File: config.mk
export PLATFORM = asap7
export DESIGN_NAME = fp_compare_unit
export DESIGN_NICKNAME = d
export VERILOG_FILES = /design/src/rtl/fp_compare_unit.sv
export SDC_FILE = /design/constraint.sdc
export NUM_CORES = 1
export LEC_CHECK = 0
export BUFFER_PORTS_ARGS = -buffer_cell BUFx2_ASAP7_75t_R
export CAP_MARGIN = 20
export CORE_MARGIN = 1
export CORE_UTILIZATION = 50
export CORNER = WC
export DETAILED_ROUTE_END_ITERATION = 16
export PLACE_DENSITY = 0.78
export SYNTH_ARGS = -nofsm -noshare
export SYNTH_HDL_FRONTEND = slang
export SYNTH_SLANG_ARGS = --single-unit
File: constraint.sdc
# times in ps, capacitances in fF
create_clock -name clk -period 490 [get_ports clk]
set_input_delay 0 -clock clk [delete_from_list [all_inputs] [get_ports clk]]
set_output_delay 0 -clock clk [all_outputs]
set_load 5 [all_outputs]
File: src/rtl/fp_compare_unit.sv
// ============================================================================
// Module      : fp_compare_unit
// Description : Multi-cycle IEEE-754 single-precision FLE/FLT/FEQ comparator.
// Revision    : 1.0
// ============================================================================
`default_nettype none

module fp_compare_unit (
   input  logic        clk,
   input  logic        rst_n,
   input  logic        i_start,
   input  logic [2:0]  i_funct3,
   input  logic [31:0] i_op_a,
   input  logic [31:0] i_op_b,
   output logic [31:0] o_r,
   output logic        o_nv,
   output logic        o_busy,
   output logic        o_done
);

   localparam logic [1:0] S_IDLE     = 2'd0;
   localparam logic [1:0] S_CLASSIFY = 2'd1;
   localparam logic [1:0] S_COMPARE  = 2'd2;
   localparam logic [1:0] S_DONE     = 2'd3;

   localparam logic [2:0] F_FLE = 3'b000;
   localparam logic [2:0] F_FLT = 3'b001;
   localparam logic [2:0] F_FEQ = 3'b010;

   logic [1:0]  r_state;
   logic [1:0]  w_next_state;

   logic [31:0] r_op_a;
   logic [31:0] r_op_b;
   logic [2:0]  r_funct3;
   logic        r_a_nan, r_a_snan, r_a_zero;
   logic        r_b_nan, r_b_snan, r_b_zero;
   logic        r_res;
   logic        r_nv;

   logic        w_accept;
   logic        w_any_nan;
   logic        w_any_snan;
   logic        w_both_zero;
   logic        w_eq;
   logic        w_lt;
   logic        w_res;
   logic        w_nv;

   assign w_accept = (r_state == S_IDLE) && i_start;

   // State register
   always_ff @(posedge clk or negedge rst_n) begin
      if (!rst_n) begin
         r_state <= S_IDLE;
      end else begin
         r_state <= w_next_state;
      end
   end

   // Next-state logic
   always_comb begin
      w_next_state = r_state;
      case (r_state)
         S_IDLE:     w_next_state = i_start ? S_CLASSIFY : S_IDLE;
         S_CLASSIFY: w_next_state = S_COMPARE;
         S_COMPARE:  w_next_state = S_DONE;
         S_DONE:     w_next_state = S_IDLE;
         default:    w_next_state = S_IDLE;
      endcase
   end

   // Output logic
   always_comb begin
      o_busy = 1'b0;
      o_done = 1'b0;
      case (r_state)
         S_CLASSIFY: o_busy = 1'b1;
         S_COMPARE:  o_busy = 1'b1;
         S_DONE: begin
            o_busy = 1'b1;
            o_done = 1'b1;
         end
         default: begin
            o_busy = 1'b0;
            o_done = 1'b0;
         end
      endcase
   end

   assign w_any_nan   = r_a_nan  | r_b_nan;
   assign w_any_snan  = r_a_snan | r_b_snan;
   assign w_both_zero = r_a_zero & r_b_zero;
   assign w_eq        = (r_op_a == r_op_b) | w_both_zero;

   // Sign-magnitude ordering; the two zeros are never less than each other.
   always_comb begin
      w_lt = 1'b0;
      if (!w_both_zero) begin
         if (r_op_a[31] != r_op_b[31]) begin
            w_lt = r_op_a[31];
         end else if (!r_op_a[31]) begin
            w_lt = (r_op_a[30:0] < r_op_b[30:0]);
         end else begin
            w_lt = (r_op_a[30:0] > r_op_b[30:0]);
         end
      end
   end

   always_comb begin
      w_res = 1'b0;
      w_nv  = 1'b0;
      case (r_funct3)
         F_FLE: begin
            w_res = ~w_any_nan & (w_lt | w_eq);
            w_nv  = w_any_nan;
         end
         F_FLT: begin
            w_res = ~w_any_nan & w_lt;
            w_nv  = w_any_nan;
         end
         F_FEQ: begin
            w_res = ~w_any_nan & w_eq;
            w_nv  = w_any_snan;
         end
         default: begin
            w_res = 1'b0;
            w_nv  = 1'b0;
         end
      endcase
   end

   always_ff @(posedge clk or negedge rst_n) begin
      if (!rst_n) begin
         r_op_a   <= 32'd0;
         r_op_b   <= 32'd0;
         r_funct3 <= 3'd0;
         r_a_nan  <= 1'b0;
         r_a_snan <= 1'b0;
         r_a_zero <= 1'b0;
         r_b_nan  <= 1'b0;
         r_b_snan <= 1'b0;
         r_b_zero <= 1'b0;
         r_res    <= 1'b0;
         r_nv     <= 1'b0;
      end else begin
         if (w_accept) begin
            r_op_a   <= i_op_a;
            r_op_b   <= i_op_b;
            r_funct3 <= i_funct3;
         end
         if (r_state == S_CLASSIFY) begin
            r_a_nan  <= (&r_op_a[30:23]) && (|r_op_a[22:0]);
            r_a_snan <= (&r_op_a[30:23]) && (|r_op_a[22:0]) && !r_op_a[22];
            r_a_zero <= (r_op_a[30:0] == 31'd0);
            r_b_nan  <= (&r_op_b[30:23]) && (|r_op_b[22:0]);
            r_b_snan <= (&r_op_b[30:23]) && (|r_op_b[22:0]) && !r_op_b[22];
            r_b_zero <= (r_op_b[30:0] == 31'd0);
         end
         if (r_state == S_COMPARE) begin
            r_res <= w_res;
            r_nv  <= w_nv;
         end
      end
   end

   assign o_r  = {31'd0, r_res};
   assign o_nv = r_nv;

endmodule

`default_nettype wire

==> results list, run 1 <==
* Total Neg Setup Slack: -0.747 ps
* Number of routed nets with antenna violations: 0
* Via density per instance: 6.11
* Area of the multi-input gates: 28.6 um^2
* Routed via count: 5361
- By count the netlist is led by DFFASRHQNx1, AO21x1, BUFx2.
- Proportion of layout cells with a drive suffix above 1: between 40 and 50%
* Initial Util: roughly 51%
- Measured in cells, the most critical reg-to-reg path has a length of 8.
* CTS Root Cell: BUFx4
* RePlAce Congestion: 0.551
- Simple-Gate Fraction of Synth Area: 18.0%
- Post-layout net count: 861
* Setup CP Type: register to register
* Detailed Routing Iterations Pass 1: 4
- DRT Wirelength: about 1500 um
- Fmax achieved: 2040 MHz
- Pins over their slew limit: 0
- Violated checks: setup timing
* Worst Setup Start Kind: register
- IR analysis of the VDD net gives a maximum drop of 0.00622 V.
- Setup repair after global routing missed its margin: yes
* Run status: finished, violations left
* Placed Instance Area: 74.6 um^2
- Across every metal layer, demand over resource in global routing totals 10.3%.
* Sequential cell area: between 20 and 30 um^2
* Sequential share of the synthesized area: between 40% and 50%
- Port-buffer cells: between 70 and 80
* CP startpoint: r_op_a[14]
- Critical-path maximum fanout: 3
- Number of setup violations in the final report: 1
* Average wire length per cell after detail routing: 1.71 um
- In this run, distinct cell masters in the synthesized netlist total 34.
- Pin count of the biggest net entering global routing: 42
* Data arrival at the endpoint of the critical path: a little under 600 ps
- Hold violation total from the final report: 0
- Remaining DRCs: 0
* Adder-cell share of the synthesized area: less than 1%
* Final worst clock skew: 8.40 ps
- Area of the mapped netlist: 63.1 um^2
- With fillers left out, the area of the finished cells amounts to between 80 and 90 um^2.
* Setup slack on the worst flop-to-flop path: -0.7 ps
- # IOs: 105
* RR Startpoint: r_op_a[14]
- Power spread over the standard cell area amounts to 10100 nW/um^2.
- Number of fillers in the final layout: 567
- Yosys attributes the largest share of cell area to DFFASRHQNx1, AO21x1, BUFx2.
* Number of buffers inserted during clock tree synthesis: 9
- Worst setup margin: -0.747 ps
- Clock-pin slew was measured on the worst setup and hold paths at about 38 ps.
- Number of storage elements in the synthesis netlist: between 70 and 80
* Main combinational cell family by area after synthesis: compound AO/OA/AOI/OAI gates
* First-pass GRT wire length: 2330 um
- Including well taps, the total number of placed cells is 686.
- Final non-filler cell total: 878
- In this run the worst hold path is classified as input pin to async pin.
- Yosys instantiated no cell more often than DFFASRHQNx1.
- Number of sinks on the clock net: 77
* Slew @ Worst Pin: 195 ps
- For this run the aggregate overflow at the end of global routing stands at 0.
- For this run, the number of Yosys warnings is 1.
- After technology mapping, the gate count stands at 439.
- Reg2Reg Capture Point: r_res
- The tool flagged a number of max-cap violations equal to 0.
* Insertion delay to the later sink of the worst-skew pair: 95 ps
* Post-synthesis area per instance: 0.144 um^2
- The die covers 175 um^2.
* Headroom to the max-slew limit: 39.1%
- The worst path uses 100% of the clock period.
* Die X: 13.2 um
- Diode count: 0
* Share of the synthesized area in compound gates (AO/OA/AOI/OAI): 20.7%
* Static Leakage: 852 nW
* Synth Flop Type: DFFASRHQNx1
- Asr flop ratio synth: 100%
- Of all cell types, the one taking the most synthesized area is DFFASRHQNx1.
- Final min period: just under 500 ps
- Summing the areas of all xor and xnor instances in the mapped netlist gives 5.94% of the synthesized area.
- STA classifies the critical path endpoint as a register.
* Area of the core: 124 um^2
- In this run the number of H-tree levels came out at 3.
* Capturing element of the worst setup path: r_res
- In this run, the number of DRC markers left after iteration 0 of detailed routing was 121.
* P&R area growth vs syn: 41.9%
- Site row count: around 40
* Maximum buffer depth of the clock tree: 2
- The floorplan step set the die height to 13.2 um.
* Half-perimeter wire length after placement: roughly 1000 um
- The via count of the first global-routing pass was 5069.
* Required time at the endpoint of the critical path: around 580 ps
* Fraction of synthesized cell area taken by the top area cell type: 46.2%
- TritonCTS clock tree: done
==> how the worst min path moves through the flow <==
stage               startpoint         end  slack (ps)
floorplan                rst_n        o_nv         -28
global placement    i_op_b[28]  r_op_b[28]          36
detailed placement  i_op_b[11]  r_op_b[11]          37
CTS                 i_op_a[18]  r_op_a[18]         -43
global route        i_op_b[16]  r_op_b[16]           3
finish                   rst_n  r_op_b[16]           3
==> layout by cell type, fill, tap and decap left out, types with 3 or more instances in the layout <==
| cell type | n |
|---|---|
| OA211x2 | 7 |
| AND3x1 | 5 |
| TIELOx1 | 31 |
| OR3x1 | 5 |
| OR5x1 | 4 |
| MAJx2 | 3 |
| INVx1 | 41 |
| XNOR2x1 | 4 |
| AND4x1 | 13 |
| AO21x1 | 71 |
| OAI22x1 | 6 |
| XNOR2x2 | 14 |
| OA21x2 | 8 |
| BUFx2 | 278 |
| TIEHIx1 | 77 |
| DFFASRHQNx1 | 77 |
| NOR2x1 | 40 |
| AND2x2 | 33 |
| AO22x1 | 13 |
| BUFx4 | 9 |
| NAND2x1 | 7 |
| OAI21x1 | 3 |
| OR2x2 | 3 |
| AND5x1 | 7 |
| OA22x2 | 3 |
| AOI21x1 | 7 |
| BUFx10 | 4 |
| XOR2x2 | 5 |
==> worst max-delay path, stage by stage (launching register included) <==
cell	delay, ps
DFFASRHQNx1	107
XNOR2x2	63
AND4x2	31
AND5x2	36
OA211x2	53
OR3x1	45
AO221x1	51
AO21x1	34
AO222x2	61
==> power by group <==
part / internal [W] / switching [W] / total [W] / leakage (nW)
clock network: 0.0000600 / 0.0000502 / 0.000110 / 37.1
registers: 0.000236 / 0.0000673 / 0.000304 / 176
logic: 0.000275 / 0.000216 / 0.000491 / 639
total: 0.000571 / 0.000333 / 0.000906 / 852
==> logic make-up (layout without fill, tap and decap cells) <==
family | count (synthesis) | in the layout
adders and majority gates | 3 | 3
AOI/OAI and AO/OA | 124 | 124
other | 2 | 108
and+or+nand+nor | 121 | 121
DFF | 77 | 77
xor gates and xnor gates | 23 | 23
buffers and inverters | 89 | 340
==> stage by stage <==
| stage | worst slack (ps) | total power (W) | hold slack (ps) | util (%) |
|---|---|---|---|---|
| 3_5_place_dp | 7.87 | 0.000732 | 36.5 | 60.3 |
| 6_report | -0.747 | 0.000906 | 3.47 | 72.4 |
| 4_1_cts | 2.09 | 0.000892 | -42.6 | 70.4 |
| 2_1_floorplan | -1.83 | 0.000653 | -28.2 | - |
| 3_3_place_gp | 13.1 | 0.000726 | 36.1 | 60.3 |
| 5_1_grt | -8.54 | 0.000937 | 3.36 | 72.4 |
==> metal layers <==
| metal | vias up | wire, um | global-route usage [%] |
|---|---|---|---|
| M1 | 2062 | - | - |
| M2 | 2842 | 462 | 20.5 |
| M3 | 371 | 821 | 22.9 |
| M4 | 84 | 139 | 2.34 |
| M5 | 2 | 79 | 4.34 |
| M6 | 0 | 0 | 0 |
| M7 | - | 0 | 0 |
==> sequential cells by signal, summed over array words and instances (netlist names) <==
signal,count
r_op_a,32
o_nv,1
r_a_nan,1
r_b_nan,1
r_b_snan,1
r_a_zero,1
r_res,1
r_b_zero,1
r_a_snan,1
r_funct3,3
r_op_b,32
r_state,2
==> layout make-up <==
type	instances	share of cell area, %
Clock buffer	15	2.21
Clock inverter	1	0.0814
Inverter	41	2.00
Multi-Input combinational cell	271	31.9
Sequential cell	77	32.6
Tap cell	82	2.67
Tie cell	108	5.27
Timing Repair Buffer	283	23.3
==> timing repair <==
action                                  in CTS  in global routing
hold buffers                               141                 33
setup buffers                                1                  1
pin swaps                                    0                  2
hold endpoints to repair                   108                 16
endpoints found under the setup margin       1                  1
No activity file was read; power rests on OpenSTA's default activity.
==> run 2, diff against run 1 <==
==> constraint.sdc (replaced) <==
# times in ps, capacitances in fF
create_clock -name clk -period 400 [get_ports clk]
set_input_delay 0 -clock clk [delete_from_list [all_inputs] [get_ports clk]]
set_output_delay 0 -clock clk [all_outputs]
set_load 5 [all_outputs]
==> results list, run 2 (same netlist as run 1, synthesis figures left out) <==
* Post-layout net count: 930
- Worst min-delay path class: input pin to async pin
- The run finished, with violations left.
- Worst IR Drop VDD: between 0.007 and 0.008 V
- Cells with a size suffix above 1 make up 52.1% of the layout.
* Data arrival at the endpoint of the critical path: 577 ps
- Number of buffers inserted during clock tree synthesis: 9
- Compared with the post-synthesis result, the final layout area differs by 50.1%.
* Headroom to the max-slew limit: 29.6%
- Die Span Y: 13.2 um
* Number of fillers in the final layout: 560
- Area of the core: roughly 120 um^2
- Of the available clock period, the critical path in the final layout requires 122%.
- Worst setup margin: -87.8 ps
* Largest registers: r_op_a x32, r_op_b x32, r_funct3 x3
- The worst register-to-register path has a depth of 8.
* Switching power of the nets: 0.000434 W
- The detail route stage leaves a number of antenna-violating nets equal to 0.
- The via count of the first global-routing pass is 5628.
- Max-cap violations: 0
* CTS Root Cell: BUFx4
- Setup slack on the worst flop-to-flop path: -88 ps
- Reg2Reg Capture Point: r_res
- # IOs: 105
- Setup repair after global routing missed its margin: yes
- For this design the ratio of total power to cell area is 12400 nW/um^2.
- The startpoint identified for the worst register-to-register timing path is r_op_b[4].
- Setup CP Type: register to register
* Port-buffer cells: 73
- Leading cell types in the layout, fill and taps excluded: BUFx2, DFFASRHQNx1, TIEHIx1
- For the worst setup path, the data required time is 489 ps.
- Combinational cells account for 59.3% of the total power.
- Endpoint type of the worst setup path: register
* Final worst clock skew: approximately 7.5 ps
- Site row count: 41
- The tightest hold path in the finished design has a slack of 4.80 ps.
- TritonCTS clock tree: done
* Internal Dissipation: 0.000744 W
- After routing, the total negative slack on setup checks comes to -87.8 ps.
- Static Leakage: between 900 and 1000 nW
- Clock transition at path regs: ~37 ps
* Area of the die: 175 um^2
- Critical-path maximum fanout: 2
- Worst Setup Start Kind: register
- Clk network pwr share: 10.0%
- Number of setup violations in the final report: 1
- Leaving out fill and tap cells, the most frequent cell in the layout is BUFx2.
* Pin count of the biggest net entering global routing: 45
* Maximum buffer depth of the clock tree: 2
- Summing internal, switching and leakage power gives 0.00118 W.
* Final min period: 488 ps
- The floorplan step set the die width to 13.2 um.
- Global-route total usage across every layer: 11.3%
- Initial Util: 51.0%
- Of the total power, the share spent switching nets is 36.8%.
- The first routing iteration left 88 violations.
- Hold violation total from the final report: 0
- Sequential cell fraction of total power: approximately 30%
- The first TritonRoute pass finished after 4 iterations.
* Insertion delay to the later sink of the worst-skew pair: 95 ps
* Remaining DRCs: 0
- Violated checks: setup timing
- 0 antenna diodes ended up in the layout.
* Routed via count: 5842
* Sum of overflow across all layers after global routing: 0
- At the pin with the least slew margin, the transition time is about 230 ps.
- The routed design has between 1500 and 2000 um of wire.
* RePlAce Congestion: between 0.6 and 0.7
- For this run, the top clock speed supported by timing is 2050 MHz.
- The H-tree generated during clock tree synthesis spans 3 levels.
- Average wire length per cell after detail routing: roughly 1.7 um
* Half-perimeter wire length after placement: roughly 1100 um
- Pins over their slew limit: 0
* Number of sinks on the clock net: 77
* Via density per instance: 6.17
- Timing analysis after detailed placement gives a worst setup slack of -84.6 ps.
* First-pass GRT wire length: 2570 um
## run 2: cell count changes in the layout (fill, tap and decap cells not counted), sizes merged
cell  previous run  this run
BUF            298       366
INV             42        43
## run 2: layout make-up
type | count | area (um^2) | share of cell area, %
clock buffers | 14 | 1.55 | 1.63
multi-input cells | 271 | 28.6 | 30.2
repair buffers | 352 | 26.3 | 27.8
clock inverters | 2 | 0.175 | 0.185
inverters | 41 | 1.81 | 1.91
flip-flops and latches | 77 | 29.2 | 30.8
well taps | 82 | 2.39 | 2.52
tie cells | 108 | 4.72 | 4.99
## run 2: how the worst max path moves through the flow
stage,from,endpoint,slack (ps),cells past startpoint
after floorplan,r_op_a[4],r_res,-92,8
after global placement,r_op_b[4],r_res,-74,8
after detailed placement,r_op_b[4],r_res,-85,8
after CTS,r_op_b[4],r_res,-88,8
after global routing,r_op_b[4],r_res,-96,8
final,r_op_b[4],r_res,-88,8
## run 2: power by group through the flow
stage	sequential [W]	clock, W	combinational [W]
after floorplan	0.000381	0	0.000421
after global placement	0.000362	0	0.000611
after detailed placement	0.000365	0	0.000620
after CTS	0.000361	0.000117	0.000678
after global routing	0.000368	0.000123	0.000729
final	0.000362	0.000117	0.000699
## run 2: timing repair
item,4_1_cts,5_1_grt
resized for setup,3,8
endpoints found under the setup margin,5,12
hold buffers,156,18
pin swaps,4,7
setup buffers,1,2
endpoints found under the hold margin,101,13
## run 2: layer usage
metal	wire length, um	vias up	part of all wire [%]	track usage (%)
M1	-	2199	-	-
M7	0	-	0	0
M4	188	82	12	3.55
M5	71	0	4.4	3.59
M6	0	0	0	0
M3	847	471	52	24.2
M2	515	3090	32	23.9
## run 2: critical path: stages (launching register included)
cell         delay [ps]
DFFASRHQNx1         112
XNOR2x1              44
OA211x2              59
OA21x2               28
OA211x2              47
OR3x1                43
AO221x1              51
AO21x1               35
AO222x2              62
## run 2: stage by stage
step	utilization, %	std cells	instance area [um^2]
floorplan	-	545	67.9
global placement	64.6	755	79.9
detailed placement	64.6	755	79.9
CTS	75.3	928	93.2
global route	76.6	947	94.8
finish	76.6	947	94.8
==> run 3, diff against run 2 <==
--- a/config.mk
+++ b/config.mk
@@ -8,10 +8,10 @@
 export BUFFER_PORTS_ARGS = -buffer_cell BUFx2_ASAP7_75t_R
 export CAP_MARGIN = 20
 export CORE_MARGIN = 1
-export CORE_UTILIZATION = 50
+export CORE_UTILIZATION = 55
 export CORNER = WC
 export DETAILED_ROUTE_END_ITERATION = 16
-export PLACE_DENSITY = 0.78
+export PLACE_DENSITY = 0.81
 export SYNTH_ARGS = -nofsm -noshare
 export SYNTH_HDL_FRONTEND = slang
 export SYNTH_SLANG_ARGS = --single-unit
==> constraint.sdc (replaced) <==
# times in ps, capacitances in fF
create_clock -name clk -period 470 [get_ports clk]
set_input_delay 47 -clock clk [delete_from_list [all_inputs] [get_ports clk]]
set_output_delay 47 -clock clk [all_outputs]
set_load 5 [all_outputs]
==> results list, run 3 (same netlist as run 1, synthesis figures left out) <==
* Run status: finished, violations left
* Violated checks: setup timing
- Data arrival at the endpoint of the critical path: 568 ps
* Largest registers: r_op_a x32, r_op_b x32, r_funct3 x3
- Number of sinks on the clock net: between 70 and 80
- CTS Root Cell: BUFx4
- Proportion of layout cells with a drive suffix above 1: 38.2%
* Area of the die: 162 um^2
* Sequential cell area: 29.2 um^2
* Sum of overflow across all layers after global routing: 0
* Clk network pwr share: 11.2%
* Die X: 12.7 um
- Leaving out fill and tap cells, the most frequent cells in the layout are BUFx2, DFFASRHQNx1, TIEHIx1.
* First-pass GRT wire length: 2150 um
* Switching power of the nets: 0.000329 W
* RePlAce Congestion: 0.546
- The core region is 112 um^2.
- During I/O placement, the number of pins put on the boundary was 105.
* Final non-filler cell total: between 700 and 800
* P&R area growth vs syn: 27.1%
- Switching portion of total power: a little under two fifths
- Insertion delay to the later sink of the worst-skew pair: approximately 90 ps
- Min Hold Slack: ~5.4 ps
- Global-route total usage across every layer: 10.2%
- VDD sags by at most around 0.006 V.
- Site row count: 39
- Area of the multi-input gates: 28.6 um^2
- The design draws approximately 0.0009 W.
- M2 wire length: ~420 um
* Maximum buffer depth of the clock tree: 2
- Wires add up to 1320 um.
* Final min period: 482 ps
- The path class of the tightest hold or removal check is input pin to async pin.
* Max-cap violations: 0
- By startpoint and endpoint, the worst setup path is classified as register to register.
* Starting DRC count in detailed routing: 93
* Clock transition at path regs: 34 ps
- Number of routed nets with antenna violations: 0
- The H-tree generated during clock tree synthesis spans 3 levels.
- Routed wire length on M4: 139 um
- TritonCTS clock tree: done
- Number of cells after detailed placement: 692
- Hold violation total from the final report: 0
* Remaining DRCs: 0
- Dividing the final minimum period by the clock period gives 103%.
- Pin count of the biggest net entering global routing: 45
- Sequential cell fraction of total power: a little over a third
* M3 routed wirelength: 688 um
* Half-perimeter wire length after placement: between 1000 and 1500 um
* Detailed Routing Iterations Pass 1: 4
- Data on the critical path is required at its endpoint by 556 ps.
- Die Span Y: around 13 um
* Endpoint type of the worst setup path: register
- Pins over their slew limit: 0
* Initial Util: 56.4%
* Worst Setup Start Kind: register
- The worst pin sits at a relative slew slack of between 30% and 40%.
- Port-buffer cells: 73
- Setup Slack @ Placement: -15.2 ps
* Number of fillers in the final layout: 592
* Number of buffers inserted during clock tree synthesis: 9
* Via density per instance: 6.32
* Static Leakage: 722 nW
- Setup violations remaining at the end of the flow were counted as 1.
* Worst setup margin: -11.8 ps
* Combinational group share of total power: 53.4%
* Fmax achieved: 2080 MHz
- Slew @ Worst Pin: 213 ps
- Routed via count: 4744
- Setup repair after global routing could not meet its margin everywhere.
- Dividing total power by cell area gives a power density of 11000 nW/um^2.
- Diode count: 0
- Most common cell after layout, fill and taps aside: BUFx2
- Post-layout net count: 739
* Average wire length per cell after detail routing: 1.75 um
* Internal Dissipation: 0.000552 W
- Once placement finished, the instance area stood at 75.3 um^2.
* Post-route cell area: 80.2 um^2
- Critical-path maximum fanout: 3
- For the final database, setup skew stands at 6.01 ps.
- The via count of the first global-routing pass came to roughly 4700.
-- run 3: cell count changes in the layout (fill, tap and decap cells not counted), sizes merged --
cell	before	now
BUF	366	176
INV	43	41
-- run 3: path summary, 6_finish.rpt --
| check | startpoint | cells after the start | endpoint | slack (ps) |
|---|---|---|---|---|
| min | rst_n | 2 | r_a_nan | 5 |
| min in group clk | i_op_a[28] | 3 | r_op_a[28] | 6 |
| max reg2reg | r_op_b[4] | 8 | r_res | -12 |
| max | r_op_b[4] | 8 | r_res | -12 |
| max in group asynchronous | rst_n | 3 | r_op_a[7] | 314 |
| min reg2reg | r_b_zero | 1 | r_b_zero | 96 |
-- run 3: power by group through the flow --
stage          sequential (W)  clock [W]  combinational (W)
2_1_floorplan        0.000324          0           0.000357
3_3_place_gp         0.000314          0           0.000451
3_5_place_dp         0.000316          0           0.000458
4_1_cts              0.000312   0.000100           0.000467
5_1_grt              0.000318   0.000105           0.000493
6_report             0.000312  0.0000990           0.000470
-- run 3: worst max-delay path, stage by stage, from the launching register on --
cell	delay, ps
DFFASRHQNx1	112
XNOR2x1	43
OA211x2	55
OA21x2	28
OA211x2	47
OR3x1	44
AO221x1	51
AO21x1	35
AO222x2	61
-- run 3: layer usage --
layer	global-route usage [%]	up-vias	share of wire [%]
M7	0	-	0
M6	0	0	0
M5	4.19	2	5.3
M4	3.56	84	11
M3	21.7	344	52
M2	20.9	2498	32
M1	-	1816	-
-- run 3: through the flow --
step	utilization, %	setup TNS (ps)
final	71.6	-11.8
after global routing	71.6	-24.0
after CTS	71.2	-11.8
after detailed placement	67.2	-15.2
after global placement	67.2	-7.72
after floorplan	-	-21.8
-- run 3: cell type report --
type	count	area share, %
clock buffers	15	2.14
multi-input cells	271	35.6
well taps	78	2.84
flip-flops and latches	77	36.4
repair buffers	161	14.9
inverters	41	2.24
tie cells	108	5.89
-- run 3: what timing repair did --
action                                  CTS  global route
endpoints found under the setup margin    1             1
resized for setup                         0             0
pin swaps                                 1             0
gates cloned                              0             0
setup buffers                             2             0
hold buffers                             36             6
hold endpoints to repair                 78             6
